<file path="config.mk">
export PLATFORM = ihp-sg13g2
export DESIGN_NAME = seg7_decoder
export DESIGN_NICKNAME = d
export VERILOG_FILES = /design/src/rtl/seg7_pkg.sv /design/src/rtl/seg7_lut.sv /design/src/rtl/seg7_decoder.sv
export SDC_FILE = /design/constraint.sdc
export NUM_CORES = 1
export LEC_CHECK = 0
export BUFFER_PORTS_ARGS = -buffer_cell sg13g2_buf_1
export CAP_MARGIN = 15
export CORE_AREA = 24 24 87 90
export DETAILED_ROUTE_END_ITERATION = 12
export DIE_AREA = 0 0 111 114
export SYNTH_ARGS = -nofsm -noshare
export SYNTH_HDL_FRONTEND = slang
export SYNTH_SLANG_ARGS = --single-unit
</file>
<file path="constraint.sdc">
create_clock -name clk -period 0.9 [get_ports clk]
set_input_delay 0.135 -clock clk [delete_from_list [all_inputs] [get_ports clk]]
set_output_delay 0.135 -clock clk [all_outputs]
set_load 0.01 [all_outputs]
</file>
<file path="src/rtl/seg7_pkg.sv">
// Shared 7-segment definitions: segment indices, pattern type and the
// active-low glyph table used by every decoder instance.
package seg7_pkg;

  localparam int SEG_A = 0;
  localparam int SEG_B = 1;
  localparam int SEG_C = 2;
  localparam int SEG_D = 3;
  localparam int SEG_E = 4;
  localparam int SEG_F = 5;
  localparam int SEG_G = 6;

  typedef logic [6:0] seg_t;

  localparam seg_t SEG_BLANK  = 7'h7F;
  localparam seg_t SEG_ALL_ON = 7'h00;

  // Active-low {g,f,e,d,c,b,a}; entries 10-15 are the A,b,C,d,E,F glyphs.
  localparam seg_t SEG_DIGIT [0:15] = '{
    7'h40, 7'h79, 7'h24, 7'h30, 7'h19, 7'h12, 7'h02, 7'h78,
    7'h00, 7'h10, 7'h08, 7'h03, 7'h46, 7'h21, 7'h06, 7'h0E
  };

endpackage

</file>
<file path="src/rtl/seg7_lut.sv">
// Combinational digit-to-segment lookup, active-low. Codes above 9 are
// blanked unless hex_mode selects the A-F glyphs.
module seg7_lut
  import seg7_pkg::*;
(
  input  logic [3:0] bcd,
  input  logic       hex_mode,
  output seg_t       seg
);

  always_comb begin
    seg = SEG_DIGIT[bcd];
    if (bcd > 4'd9 && !hex_mode) begin
      seg = SEG_BLANK;
    end
  end

endmodule

</file>
<file path="src/rtl/seg7_decoder.sv">
// One HEX digit driver: lookup, lamp-test/blank priority, output polarity
// and a registered output so the segments never glitch.
module seg7_decoder
  import seg7_pkg::*;
#(
  parameter int unsigned ACTIVE_LOW = 1,
  parameter int unsigned HEX_MODE   = 0
) (
  input  logic       clk,
  input  logic       reset_n,
  input  logic [3:0] bcd,
  input  logic       blank,
  input  logic       lamp_test,
  output logic [6:0] leds
);

  localparam logic HEX_EN     = (HEX_MODE != 0);
  localparam seg_t RESET_LEDS = (ACTIVE_LOW != 0) ? SEG_BLANK : ~SEG_BLANK;

  seg_t lut_seg;
  seg_t pick_seg;
  seg_t leds_next;
  seg_t leds_reg;

  seg7_lut u_lut (
    .bcd      (bcd),
    .hex_mode (HEX_EN),
    .seg      (lut_seg)
  );

  always_comb begin
    pick_seg = lut_seg;
    if (lamp_test) begin
      pick_seg = SEG_ALL_ON;
    end else if (blank) begin
      pick_seg = SEG_BLANK;
    end
    leds_next = (ACTIVE_LOW != 0) ? pick_seg : ~pick_seg;
  end

  always_ff @(posedge clk or negedge reset_n) begin
    if (!reset_n) begin
      leds_reg <= RESET_LEDS;
    end else begin
      leds_reg <= leds_next;
    end
  end

  assign leds = leds_reg;

endmodule

</file>
# Yosys cells after proc, flatten, opt, wreduce, memory -nomap -nowiden
# Memories as Yosys holds them, arrays and structs flattened.
# Cells that the tools add are included.
# word_totals
reg_bits,7
out_inout_bits,7
memories,1
mem_bits_ro,112
# mem_list
name,words,word_bits,read_ports,rd_ports_with_merged_regs,write_ports,line_no,text
(name not given),16,7,1,0,0,seg7_lut.sv:12,seg = SEG_DIGIT[bcd];
# op_classes
n_lt_le_gt_ge,2
bitwise,1
mux,5
# ops
op,count
$mux W7,5
$ge A5 B5 Y1 const B,1
$not A4 Y5,1
$gt A4 B4 Y1 const B,1

# Depth between registers and ports, before layout
# depth
ltp_word,7
ltp_mapped,4
depth_no_buf,3

# Cells and area by module
# From an unflattened synthesis, not the netlist that was laid out.
# unflattened
hier_cells,68
hier_area_um2,934.2
# modules_own_cells
module,cells_per_inst,area_each_um2,instances,seq_area_each_um2
seg7_lut,45,475.2,1,0.0
seg7_decoder,23,459.0,1,342.9

# Worst setup path before layout
# Ideal clock, no wire load.
# synth_timing
kind,input port to flip-flop
startpoint,in bcd[1]
endpoint,reg leds_reg[3] (netlist: leds[3])
cell_stages,4
path_buffers,1
setup_ns,0.127
setup_slack_ns,0.232
arrival_time_ns,0.541
path_cell_list,buf_8 > or2_2 > mux2_1 > o21ai_1
# synth_via
elab_chain_len,7
word_cells_on_any_way,8
classes_between,1 x order compare; 5 x mux; 1 x bitwise; 1 x memory
# synth_lines
item,line_no,text
"start, declared",seg7_decoder.sv:11,"input logic [3:0] bcd,"
$not A4 Y5 (not written as such),seg7_lut.sv:12,
$mem_v2 Z16 W7,-,
$mux W7 (not written as such) (2 in series),seg7_lut.sv:12,
$mux W7 *,seg7_lut.sv:13,if (bcd > 4'd9 && !hex_mode) begin
$mux W7 *,seg7_decoder.sv:35,end else if (blank) begin
$mux W7 *,seg7_decoder.sv:33,if (lamp_test) begin
"end signal, assigned",seg7_decoder.sv:45,leds_reg <= leds_next;
"end, declared",seg7_decoder.sv:23,seg_t leds_reg;
# Every way passes the cells marked *; elsewhere a longest branch is shown, timed or not. The select of a mux whose other input is x is not followed.

# Worst setup path after layout
# layout_timing
startpoint,in bcd[2]
endpoint,reg leds_reg[3] (netlist: leds[3])
# The elaborated chain is that of the path after synthesis.

==> reports/results.txt <==
Diode count -> 0
RSZ-0062 raised after global routing -> no
TritonRoute pass-1 iters -> 2
Count of pins over their slew limit -> 0
IO Count -> 15
Crit share post-route -> 0.687
Initial core utilization -> 0.199
Die ar. -> 12700 µm²
F_max -> 1620 MHz
Relative slew slack -> 0.931
Final Hold Viols -> 0
CTS Buf Count -> 3
VDD IR max -> 1260 µV
Post-synthesis cell count -> 47
Netlist cell types -> 17
Top routing layer in use -> Metal3
Die height -> 114 µm
Post-CTS Hold Buffers -> 0
Routed Wire Length -> 1380 µm
DRT iter0 DRCs -> 12
Least-Margin Pin Slew -> 0.173 ns
Commonest non-fill, non-tap cell in the layout -> buf_1
Metal2 wire length -> 587 µm
CTS tree -> done
IO buf count -> 14
Placeable Area -> 3800 µm²
Yosys reg bits -> 7
CP max FO -> 8
Wire per inst -> 21.3 µm
Max-fanout violation count -> 0
Worst setup margin -> 0.281 ns
Final setup fails -> 0
Largest net degree at the start of global routing -> 9
Post-route ant nets -> 0
Combinational fraction of design power -> 0.130
Run status -> finished, final reports clean
Maxcap violations -> 0
Vias per cell -> 5.49
DPL Wire Length -> 1160 µm
Yosys warns -> 1
Total placed instance area -> 806 µm²
Congestion Overflow GR -> 0
Seq/Total Area, Yosys -> 0.452
Number of global-route vias before repair -> 375
Pwr dens -> 776 nW/µm²
CTS resizes -> 0
Design Power -> 0.650 mW
GRT Total Usage -> 0.0168
Crit path time final -> 0.619 ns
Post-route insts no fill -> 65
CP Launch Type -> input pin
Via count -> 357
Fraction of layout cells with a size suffix above 1 -> 0.0769
Tap Count -> 0
First-pass GRT wire length -> 2150 µm
Clock sinks -> 7
Post-CTS Setup Repair Bufs -> 0
Wire length on Metal3 -> 794 µm
Inst Count DP -> 61
Site Rows -> 16
Flip-flop count of the largest register after layout -> 7
Crit path required time -> 0.92 ns
Critical path class -> input pin to flop
Fin util -> 0.220
Synth Cell Area -> 758 µm²
Arr. time, crit path -> 0.64 ns
Commonest non-fill, non-tap cells in the layout -> buf_1, inv_1, dfrbpq_1
Htree depth -> 1
Dpl ws -> 0.131 ns
Setup TNS Final -> 0 ns
Syn Area/Cell -> 16.1 µm²
Share of power burned in registers -> 0.665
Die Width -> 111 µm
P_int -> 0.533 mW
Max clock buf depth -> 2
Sw Ratio -> 0.180
Metal4 routed WL -> 0 µm
Clock Power Share -> 0.205
Nets -> 74
Net Sw Power -> 0.117 mW
Area grow syn2layout -> 10.5%
Leakage Power -> 185 nW
Design area -> 838 µm²
Final hold slack -> 0.227 ns
Min-Delay Path Class -> input pin to flop
Post-route DRC -> 0
Routability cong. -> 0.500
CTS Root Cell -> buf_2
Initial antenna violation count -> 0
Worst-path clk slew -> 0.04 ns
Syn nets -> 55
Crit end category -> flop
-- worst max-delay path, cell delays in order --
cell	delay, ns
buf_1	0.13
or2_2	0.14
mux2_1	0.16
o21ai_1	0.08
-- cells in the mapped netlist --
cell type | count | share of area
nor4_1 | 1 | 0.014
and2_1 | 1 | 0.012
xor2_1 | 1 | 0.019
nor2b_2 | 1 | 0.017
a21o_1 | 3 | 0.050
dfrbpq_1 | 7 | 0.45
a21oi_1 | 4 | 0.048
inv_1 | 11 | 0.079
or2_2 | 1 | 0.014
nor3_1 | 3 | 0.036
buf_16 | 1 | 0.060
o21ai_1 | 6 | 0.072
nor2_1 | 2 | 0.019
mux2_1 | 1 | 0.024
a221oi_1 | 1 | 0.019
buf_8 | 1 | 0.031
or3_1 | 2 | 0.033
-- power by group through the flow --
stage	Sequential, mW	Clock, mW	Combinational (mW)
after global routing	0.433	0.156	0.0973
after global placement	0.437	0	0.0854
after CTS	0.433	0.137	0.0869
final	0.432	0.133	0.0848
after detailed placement	0.437	0	0.0865
after floorplan	0.436	0	0.0597
-- metal layers --
layer / track usage / vias up
Metal5: 0 / -
Metal4: 0 / 0
Metal1: - / 194
Metal3: 0.0310 / 0
Metal2: 0.0370 / 163
-- cells by family after synthesis --
kind of cell	synth area share
AO/OA/AOI/OAI	0.189
buffers and inverters	0.170
AND/OR/NAND/NOR	0.146
flip-flops	0.452
XOR/XNOR	0.0191
multiplexers	0.0239
-- final timing paths --
path / from / end / slack (ns) / depth (start not counted)
min in group asynchronous: reset_n / leds[4] / 0.29 / 1
max in group asynchronous: reset_n / leds[5] / 0.59 / 1
max: bcd[2] / leds[3] / 0.28 / 4
min: lamp_test / leds[5] / 0.23 / 2
-- cell type report --
class                      instances  area, µm²
fill                             285       2960
multi-input combinational         27        287
sequential                         7        343
clock buffer                       3       27.2
timing repair buffer              16        116
inverter                          11       59.9
clock inverter                     1       5.44
Power figures use the tool's default switching activity.
